[config.mk]
export PLATFORM = ihp-sg13g2
export DESIGN_NAME = div_unit
export DESIGN_NICKNAME = d
export VERILOG_FILES = /design/src/rtl/div_unit_pkg.sv /design/src/rtl/div_step.sv /design/src/rtl/div_unit.sv
export SDC_FILE = /design/constraint.sdc
export NUM_CORES = 1
export LEC_CHECK = 0
export ABC_AREA = 1
export ABC_CLOCK_PERIOD_IN_PS = 7950
export BUFFER_PORTS_ARGS = -buffer_cell sg13g2_buf_2
export CORE_ASPECT_RATIO = 1.75
export CORE_UTILIZATION = 45
export DETAILED_ROUTE_END_ITERATION = 12
export PLACE_DENSITY = 0.63
export SYNTH_ARGS = -nofsm -noshare
export SYNTH_HDL_FRONTEND = slang
export SYNTH_HIERARCHICAL = 1
export SYNTH_SLANG_ARGS = --single-unit
[constraint.sdc]
create_clock -name clk -period 7.95 [get_ports clk]
set_input_delay 1.59 -clock clk [delete_from_list [all_inputs] [get_ports clk]]
set_output_delay 1.59 -clock clk [all_outputs]
set_load 0.005 [all_outputs]
[src/rtl/div_unit_pkg.sv]
// Shared types for the iterative divider: op codes, FSM states and latched op control.
package div_unit_pkg;

  typedef enum logic [1:0] {
    DIV_OP_DIV  = 2'b00,
    DIV_OP_DIVU = 2'b01,
    DIV_OP_REM  = 2'b10,
    DIV_OP_REMU = 2'b11
  } div_op_e;

  typedef enum logic [1:0] {
    DIV_IDLE = 2'b00,
    DIV_CALC = 2'b01,
    DIV_DONE = 2'b10
  } div_state_e;

  typedef struct packed {
    logic is_rem;
    logic neg_quo;
    logic neg_rem;
  } div_ctl_t;

endpackage

[src/rtl/div_step.sv]
// One restoring-division iteration: shift {rem,quo} left and subtract the divisor if it fits.
module div_step #(
  parameter int unsigned XLEN = 32
) (
  input  logic [XLEN-1:0] rem,
  input  logic [XLEN-1:0] quo,
  input  logic [XLEN-1:0] divisor,
  output logic [XLEN-1:0] rem_next,
  output logic [XLEN-1:0] quo_next
);

  logic [XLEN:0] shifted;
  logic [XLEN:0] trial;

  // shifted is one bit wider so the trial borrow lands in the MSB
  always_comb begin
    shifted = {rem, quo[XLEN-1]};
    trial   = shifted - {1'b0, divisor};
    if (!trial[XLEN]) begin
      rem_next = trial[XLEN-1:0];
      quo_next = {quo[XLEN-2:0], 1'b1};
    end else begin
      rem_next = shifted[XLEN-1:0];
      quo_next = {quo[XLEN-2:0], 1'b0};
    end
  end

endmodule

[src/rtl/div_unit.sv]
// RV32M DIV/DIVU/REM/REMU unit: restoring division at one bit per cycle, with
// single-cycle fast path for divide-by-zero and signed overflow.
module div_unit
  import div_unit_pkg::*;
#(
  parameter int unsigned XLEN = 32
) (
  input  logic            clk,
  input  logic            reset,
  input  logic            start,
  input  logic [1:0]      op,
  input  logic [XLEN-1:0] rs1,
  input  logic [XLEN-1:0] rs2,
  input  logic            kill,
  output logic            busy,
  output logic            done,
  output logic [XLEN-1:0] result
);

  localparam int unsigned CW = $clog2(XLEN) + 1;

  function automatic logic [XLEN-1:0] negate(input logic [XLEN-1:0] v);
    return ~v + XLEN'(1);
  endfunction

  div_state_e      state;
  logic [CW-1:0]   count;
  logic [XLEN-1:0] rem_q, quo_q, dvs_q;
  div_ctl_t        ctl_q;

  div_op_e         op_e;
  logic            is_signed, is_rem, rs1_neg, rs2_neg, div0, ovf, fast;
  logic [XLEN-1:0] abs1, abs2, fast_res;
  logic [XLEN-1:0] rem_nx, quo_nx, fin_res;

  // accept-time decode of the incoming operands
  always_comb begin
    op_e      = div_op_e'(op);
    is_signed = (op_e == DIV_OP_DIV) || (op_e == DIV_OP_REM);
    is_rem    = (op_e == DIV_OP_REM) || (op_e == DIV_OP_REMU);
    rs1_neg   = is_signed && rs1[XLEN-1];
    rs2_neg   = is_signed && rs2[XLEN-1];
    abs1      = rs1_neg ? negate(rs1) : rs1;
    abs2      = rs2_neg ? negate(rs2) : rs2;
    div0      = (rs2 == '0);
    ovf       = is_signed && (rs1 == {1'b1, {(XLEN-1){1'b0}}}) && (&rs2);
    fast      = div0 || ovf;
    fast_res  = '0;
    if (div0)     fast_res = is_rem ? rs1 : '1;
    else if (ovf) fast_res = is_rem ? '0 : rs1;
  end

  div_step #(.XLEN(XLEN)) u_step (
    .rem      (rem_q),
    .quo      (quo_q),
    .divisor  (dvs_q),
    .rem_next (rem_nx),
    .quo_next (quo_nx)
  );

  // sign fix-up applied to the final iteration's outputs
  always_comb begin
    if (ctl_q.is_rem) fin_res = ctl_q.neg_rem ? negate(rem_nx) : rem_nx;
    else              fin_res = ctl_q.neg_quo ? negate(quo_nx) : quo_nx;
  end

  always_ff @(posedge clk or posedge reset) begin
    if (reset) begin
      state  <= DIV_IDLE;
      count  <= '0;
      rem_q  <= '0;
      quo_q  <= '0;
      dvs_q  <= '0;
      ctl_q  <= '0;
      busy   <= 1'b0;
      done   <= 1'b0;
      result <= '0;
    end else begin
      done <= 1'b0;
      case (state)
        DIV_IDLE: begin
          if (start && !kill) begin
            ctl_q.is_rem  <= is_rem;
            ctl_q.neg_quo <= rs1_neg ^ rs2_neg;
            ctl_q.neg_rem <= rs1_neg;
            busy          <= 1'b1;
            if (fast) begin
              state  <= DIV_DONE;
              done   <= 1'b1;
              result <= fast_res;
            end else begin
              state <= DIV_CALC;
              count <= '0;
              rem_q <= '0;
              quo_q <= abs1;
              dvs_q <= abs2;
            end
          end
        end
        DIV_CALC: begin
          if (kill) begin
            state <= DIV_IDLE;
            busy  <= 1'b0;
          end else begin
            rem_q <= rem_nx;
            quo_q <= quo_nx;
            count <= count + CW'(1);
            if (count == CW'(XLEN - 1)) begin
              state  <= DIV_DONE;
              done   <= 1'b1;
              result <= fin_res;
            end
          end
        end
        DIV_DONE: begin
          state <= DIV_IDLE;
          busy  <= 1'b0;
        end
        default: begin
          state <= DIV_IDLE;
          busy  <= 1'b0;
        end
      endcase
    end
  end

endmodule

==> metrics.yaml, run 1 <==
clock_network:
  cts_buffers: 49
  cts_buffer_depth: 3
  cts.clk_slew.worst_paths_ns: 0.02
  cts_root_buf: "buf_16"
  clock_sinks: 141
  cts_tree: "built"
  postCtsSetupBuffers: 0
  cts.repair.resized: 0
  cts-hold-fix-buffers: 0
  clk_latency_ns: 0.30
  h-tree-depth: 5
global_route:
  metal2_usage: 0.2379
  grt_pass1_wl_um: 69380
  track_usage: 0.09140
  grt_use_metal3: 0.1373
  grt_busiest_layer: "Metal2"
  grt_max_degree: 17
  grt_pass1_vias: 11054
  gr-usage-metal4: 0
  antenna_found_initial: 0
  grt_overflow: 0
placed_design:
  dp_hpwl_um: 34890
  dpl_cell_area_um2: 21540
  place_inst: 1866
  portBuffers: 103
  gp_congestion: 0.4783
synthesis:
  seq_area_frac_synth: 0.3250
  syn_inst: 1744
  syn_nets: 1814
  syn-cell-area_um2: 21250
  yosysWarnings: 4
  synth_common_cells: "310 x nand2_1, 212 x inv_1, 191 x o21ai_1"
  synth_top_area_cell: "dfrbpq_1"
  ys.flop_type: "dfrbpq_1"
  netlist.area_leader.share: 0.3250
  synth_area_leaders: "dfrbpq_1 33%, nand2_1 11%, o21ai_1 8.2%, nand3_1 6.4%, a21oi_1 6.2%"
  yosysUniqueCellTypes: 33
  synth_area_per_cell_um2: 12.19
  yosysMostFrequentCell: "nand2_1"
  ys_seq_elements: 141
floorplanning:
  die_h_um: 322.5
  row_count: 75
  nWellTaps: 0
  die-area_um2: 64260
  initial_core_util: 0.4580
  die_x_um: 199.3
  io_pins: 104
  coreArea_um2: 46400
setup_path:
  timing.critical_path.mode_cell: "nand2_1"
  path_max_fanout: 8
  crit_path_max_incr_delay_ns: 0.27
  worstSetupStartpointType: "flop"
  cp-end-kind: "flop"
  slowest_stage: "nand4_1"
  cp_data_required_time_ns: 8.13
  regToRegStartpoint: "rem_q[0]"
  r2r_slack_ns: 2.62
  crit_arrival_ns: 5.51
  r2r-end: "result[30]"
  r2r_cells: 52
  critical_path_class: "reg2reg"
detailed_routing:
  vias: 11464
  route.detailed.drc: 0
  wl_per_cell_um: 22.50
  viasPerCell: 5.946
  drt_iter0_drc: 696
  postRouteAntennaNets: 0
  wl_um: 43380
  dr.pass1.iters: 5
timing:
  fin_crit_ns: 5.328
  drv_fanout: 1
  finalSetupViolCount: 0
  max-slew-margin-rel: 0.8230
  rsz0062_at_grt: "no"
  max_freq_ghz: 0.1877
  finalCritPeriodShare: 0.6702
  worstMarginPinSlew_ns: 0.4438
  fin_skew_ns: 0.01212
  setup_tns_ns: 0
  hold_violations: 0
  drv_slew: 0
hold_path:
  hold_depth: 2
  hold_class: "reg2reg"
  hold_path_end: "result[9]"
  hold_start: "result[9]"
run_status:
  status: "finished with violations"
  failed_checks: "fanout limit"
cells_and_area:
  fillers: 2852
  area_delta_synth_final_pct: 12.14
  instances_no_fill: 1928
  n_antenna_cell: 0
  fin_area_um2: 23830
  final_layout_size_suffix_gt1_frac: 0.1089
  nNetsFinal: 1987
flow_run:
  cap_viol_max_count: 0
pwr:
  cellLeakagePower_nw: 1525
  cellPowerDensity_nw_per_um2: 131.8
  ir_drop_mv: 2.355
metrics by stage:
stage               power, W  hold WS, ns  utilization  setup WS, ns
floorplan           0.001765       0.2640            -         3.714
global placement    0.001916       0.2780       0.4642         2.798
detailed placement  0.001930       0.2802       0.4642         2.653
CTS                 0.003157       0.2863       0.5136         2.677
global route        0.003297       0.3033       0.5136         1.963
finish              0.003142       0.2834       0.5136         2.622
kinds of logic after synthesis:
logic type / count (synthesis) / synth area share
and+or+nand+nor: 795 / 0.3108
AOI/OAI and AO/OA: 413 / 0.1872
buffers and inverters: 328 / 0.1311
DFF: 141 / 0.3250
xor gates and xnor gates: 66 / 0.04508
muxes: 1 / 0.0008538
registers in the layout (all words and copies together) (netlist names):
register and flops:
done 1, state 2, busy 1, ctl_q 3
count 6, quo_q 32, dvs_q 32, rem_q 32
result 32
final cells by class:
cell class / instances / area, um2 / area share
Inverter: 216 / 1187 / 0.04979
Timing Repair Buffer: 234 / 1885 / 0.07910
Clock inverter: 13 / 70.76 / 0.002969
Sequential cell: 141 / 6907 / 0.2898
Clock buffer: 49 / 2223 / 0.09326
Multi-Input combinational cell: 1275 / 11560 / 0.4850
placed cells by master (no fill, tap or decap), drive strengths merged, types with 14 or more instances in the layout:
master,netlist,routed
nor3,23,23
dfrbpq,141,141
and2,14,14
nand3b,33,33
a21oi,160,160
o21ai,191,191
xor2,14,14
nand2,325,325
nor2,192,192
inv,216,229
a22oi,38,38
nand4,14,14
nand2b,28,28
a21o,24,24
buf,112,283
xnor2,52,52
nand3,150,150
worst max-delay path by stage:
stage                       endpoint  cells past startpoint      start  slack (ns)
after floorplan           result[30]                     52   rem_q[0]        3.71
after global placement    result[30]                     52  quo_q[31]        2.80
after detailed placement  result[30]                     52  quo_q[31]        2.65
after CTS                 result[30]                     52   rem_q[0]        2.68
after global routing      result[30]                     52   rem_q[0]        1.96
final                     result[30]                     52   rem_q[0]        2.62
routing by layer:
layer,routed length (um),vias up
Metal5,0,-
Metal4,1506,0
Metal3,18390,255
Metal2,23480,5048
Metal1,-,6161
report_power, final:
group | internal [W] | switching [W]
Clock | 0.000896 | 0.000319
Sequential | 0.00119 | 0.0000872
Combinational | 0.000266 | 0.000385
worst max-delay path: cells and delay by family, from the launching register on:
kind | cells | cell delay, ns
simple gates | 43 | 4.05
buf+inv | 4 | 0.50
compound gates | 5 | 0.47
flops | 1 | 0.20
No activity file was read; power rests on OpenSTA's default activity.
==> inputs of run 2 (changes only) <==
--- a/config.mk
+++ b/config.mk
@@ -6,12 +6,12 @@
 export NUM_CORES = 1
 export LEC_CHECK = 0
 export ABC_AREA = 1
-export ABC_CLOCK_PERIOD_IN_PS = 7950
+export ABC_CLOCK_PERIOD_IN_PS = 4800
 export BUFFER_PORTS_ARGS = -buffer_cell sg13g2_buf_2
 export CORE_ASPECT_RATIO = 1.75
 export CORE_UTILIZATION = 45
 export DETAILED_ROUTE_END_ITERATION = 12
-export PLACE_DENSITY = 0.63
+export PLACE_DENSITY = 0.66
 export SYNTH_ARGS = -nofsm -noshare
 export SYNTH_HDL_FRONTEND = slang
 export SYNTH_HIERARCHICAL = 1
==> constraint.sdc (replaced) <==
create_clock -name clk -period 4.8 [get_ports clk]
set_input_delay 0.96 -clock clk [delete_from_list [all_inputs] [get_ports clk]]
set_output_delay 0.96 -clock clk [all_outputs]
set_load 0.005 [all_outputs]
==> run 2 against run 1 <==
Against the previous run:
- the flow finishes with violations (fanout limit, setup timing)
- combinational power up 77%
- sequential power increased by 66%
- clock-buffer cell count is the same
- sequential share of layout area down 0.89 points
- register-to-register slack lost 2.9 ns
- critical endpoint is now result[31]
- highest routed layer unchanged
==> metrics.yaml, run 2 (synthesized netlist as in run 1, its figures left out) <==
pwr:
  ir_drop_mv: 4.119  # +75%
  internal_power_w: 0.003932  # +67%
  cellLeakagePower_nw: 1491  # -2.2%
  combPwrFrac: 0.219  # +0.012
  power_frac_seq: 0.401  # -0.005
  power_w: 0.005270  # +68%
  swShare: 0.2535  # +0.001798
  cellPowerDensity_nw_per_um2: 214.1  # +62%
  p_sw_w: 0.001336  # +69%
  clkPwrFrac: 0.380  # -0.007
setup_path:
  regToRegStartpoint: "dvs_q[0]"
  crit_arrival_ns: 5.30  # -0.21 ns
  path_max_fanout: 5  # -3
  crit_start: "dvs_q[0]"
  cp-end-kind: "flop"
  r2r-end: "result[31]"
  timing.critical_path.mode_cell: "buf_1"
  worstSetupStartpointType: "flop"
  cp_data_required_time_ns: 4.97  # -3.16 ns
  critical_path_class: "reg2reg"
  r2r_cells: 59  # +13%
  crit_path_max_incr_delay_ns: 0.20  # -0.07 ns
  slowest_stage: "dfrbpq_1"
  r2r_slack_ns: -0.32  # -2.95 ns
cells_and_area:
  mostFrequentLayoutCells: "302 x nand2_1, 225 x inv_1, 207 x buf_1"
  nNetsFinal: 2081  # +4.7%
  post-route-util: 0.5304  # +0.01677
  fillers: 2761  # -3.2%
  area_delta_synth_final_pct: 15.80
  layout_commonest_cell: "nand2_1"
  multiInputGateArea_um2: 11600  # +0.36%
  n_antenna_cell: 0  # unchanged
  final_layout_size_suffix_gt1_frac: 0.1192  # +0.01027
  seq_area_um2: 6913  # about the same
detailed_routing:
  route.detailed.drc: 0  # unchanged
  metal2_length_um: 23790  # +1.3%
  vias: 12195  # +6.4%
  wl_metal3_um: 19150  # +4.1%
  viasPerCell: 6.031  # +1.4%
  dr.max_layer_used: "Metal4"
  wl_um: 45460  # +4.8%
  postRouteAntennaNets: 0  # unchanged
  drt_iter0_drc: 632  # -9.2%
  dr.pass1.iters: 5  # unchanged
  wl_metal4_um: 2518  # +67%
  wl_per_cell_um: 22.48  # about the same
floorplanning:
  nWellTaps: 0  # unchanged
  die_h_um: 322.5  # unchanged
  row_count: 75  # unchanged
  coreArea_um2: 46400  # unchanged
  die_x_um: 199.3  # unchanged
  io_pins: 104  # unchanged
  die-area_um2: 64260  # unchanged
  initial_core_util: 0.4580  # unchanged
timing:
  rsz0062_at_grt: "yes"
  drv_slew: 0  # unchanged
  max_freq_ghz: 0.1951  # +4.0%
  hold_ws_ns: 0.2861  # +0.002714 ns
  max-slew-margin-rel: 0.7853  # -0.03765
  finalSetupViolCount: 17  # +17
  fin_crit_ns: 5.124  # -0.2040 ns
  setup_ws_ns: -0.3244  # -2.946 ns
  worstMarginPinSlew_ns: 0.5382  # +0.09440 ns
  drv_fanout: 1  # unchanged
  finalCritPeriodShare: 1.068  # +0.3973
  fin_skew_ns: 0.005097  # -0.007025 ns
  hold_violations: 0  # unchanged
flow_run:
  cap_viol_max_count: 0  # unchanged
placed_design:
  portBuffers: 103  # unchanged
  gp_congestion: 0.4714  # -1.4%
  dp_hpwl_um: 35230  # +0.99%
global_route:
  antenna_found_initial: 0  # unchanged
  grt_pass1_vias: 11313  # +2.3%
  grt_overflow: 0  # unchanged
  grt_pass1_wl_um: 68670  # -1.0%
  grt_max_degree: 17  # unchanged
  track_usage: 0.09032  # -0.001075
hold_path:
  hold_class: "reg2reg"
  hold_start: "result[9]"
  hold_path_end: "result[9]"
  hold_depth: 2  # unchanged
clock_network:
  clock_sinks: 141  # unchanged
  h-tree-depth: 5  # unchanged
  cts-hold-fix-buffers: 0  # unchanged
  cts_buffers: 49  # unchanged
  cts_tree: "built"
  cts_root_buf: "buf_16"
  cts.clk_slew.worst_paths_ns: 0.02  # about the same
  cts_buffer_depth: 3  # unchanged
  clk_latency_ns: 0.29  # about the same
run_status:
  failed_checks: "fanout limit, setup timing"
  status: "finished with violations"
-- run 2: cell types whose count changed in the layout (fill, tap and decap cells not counted), sizes merged --
cell / delta
buf: +94
-- run 2: final cells by class --
cell class                      instances  area share
Inverter                              216     0.04822
Multi-Input combinational cell       1275      0.4714
Timing Repair Buffer                  328      0.1063
Clock inverter                         13    0.002875
Clock buffer                           49     0.09031
Sequential cell                       141      0.2809
-- run 2: worst max-delay path: cells and delay by family (launching register included) --
kind,cells,cell delay [ns]
flops,1,0.20
compound gates,3,0.25
buf+inv,38,2.91
simple gates,18,1.66
-- run 2: power by group through the flow --
stage	clock (W)	sequential, W	combinational (W)
after detailed placement	0	0.00212	0.00109
final	0.00200	0.00211	0.00115
after global routing	0.00208	0.00214	0.00130
after global placement	0	0.00211	0.00108
after CTS	0.00202	0.00211	0.00110
after floorplan	0	0.00207	0.000849
-- run 2: stage by stage --
| step | setup WS (ns) | cell area [um2] | instances | TNS, ns |
|---|---|---|---|---|
| 6_report | -0.3244 | 24610 | 2022 | -3.726 |
| 5_1_grt | -0.6582 | 24610 | 2022 | -10.98 |
| 4_1_cts | 0.05445 | 24080 | 1957 | 0 |
| 3_5_place_dp | 0.09282 | 21790 | 1895 | 0 |
| 3_3_place_gp | 0.2184 | 21790 | 1895 | 0 |
| 2_1_floorplan | 0.5644 | 21250 | 1744 | 0 |
-- run 2: worst max path at each step --
stage,end,cells after the start
finish,result[31],59
global route,result[31],60
CTS,result[31],52
detailed placement,result[26],52
global placement,result[26],52
floorplan,result[30],52
-- run 2: what timing repair did --
item	CTS	global route
gates resized for setup	0	20
setup buffers	0	67
endpoints found under the setup margin	0	21
-- run 2: routing by layer --
| layer | vias up | GRT usage |
|---|---|---|
| Metal1 | 6348 | - |
| Metal2 | 5487 | 0.2296 |
| Metal5 | - | 0 |
| Metal4 | 0 | 0.002041 |
| Metal3 | 360 | 0.1384 |
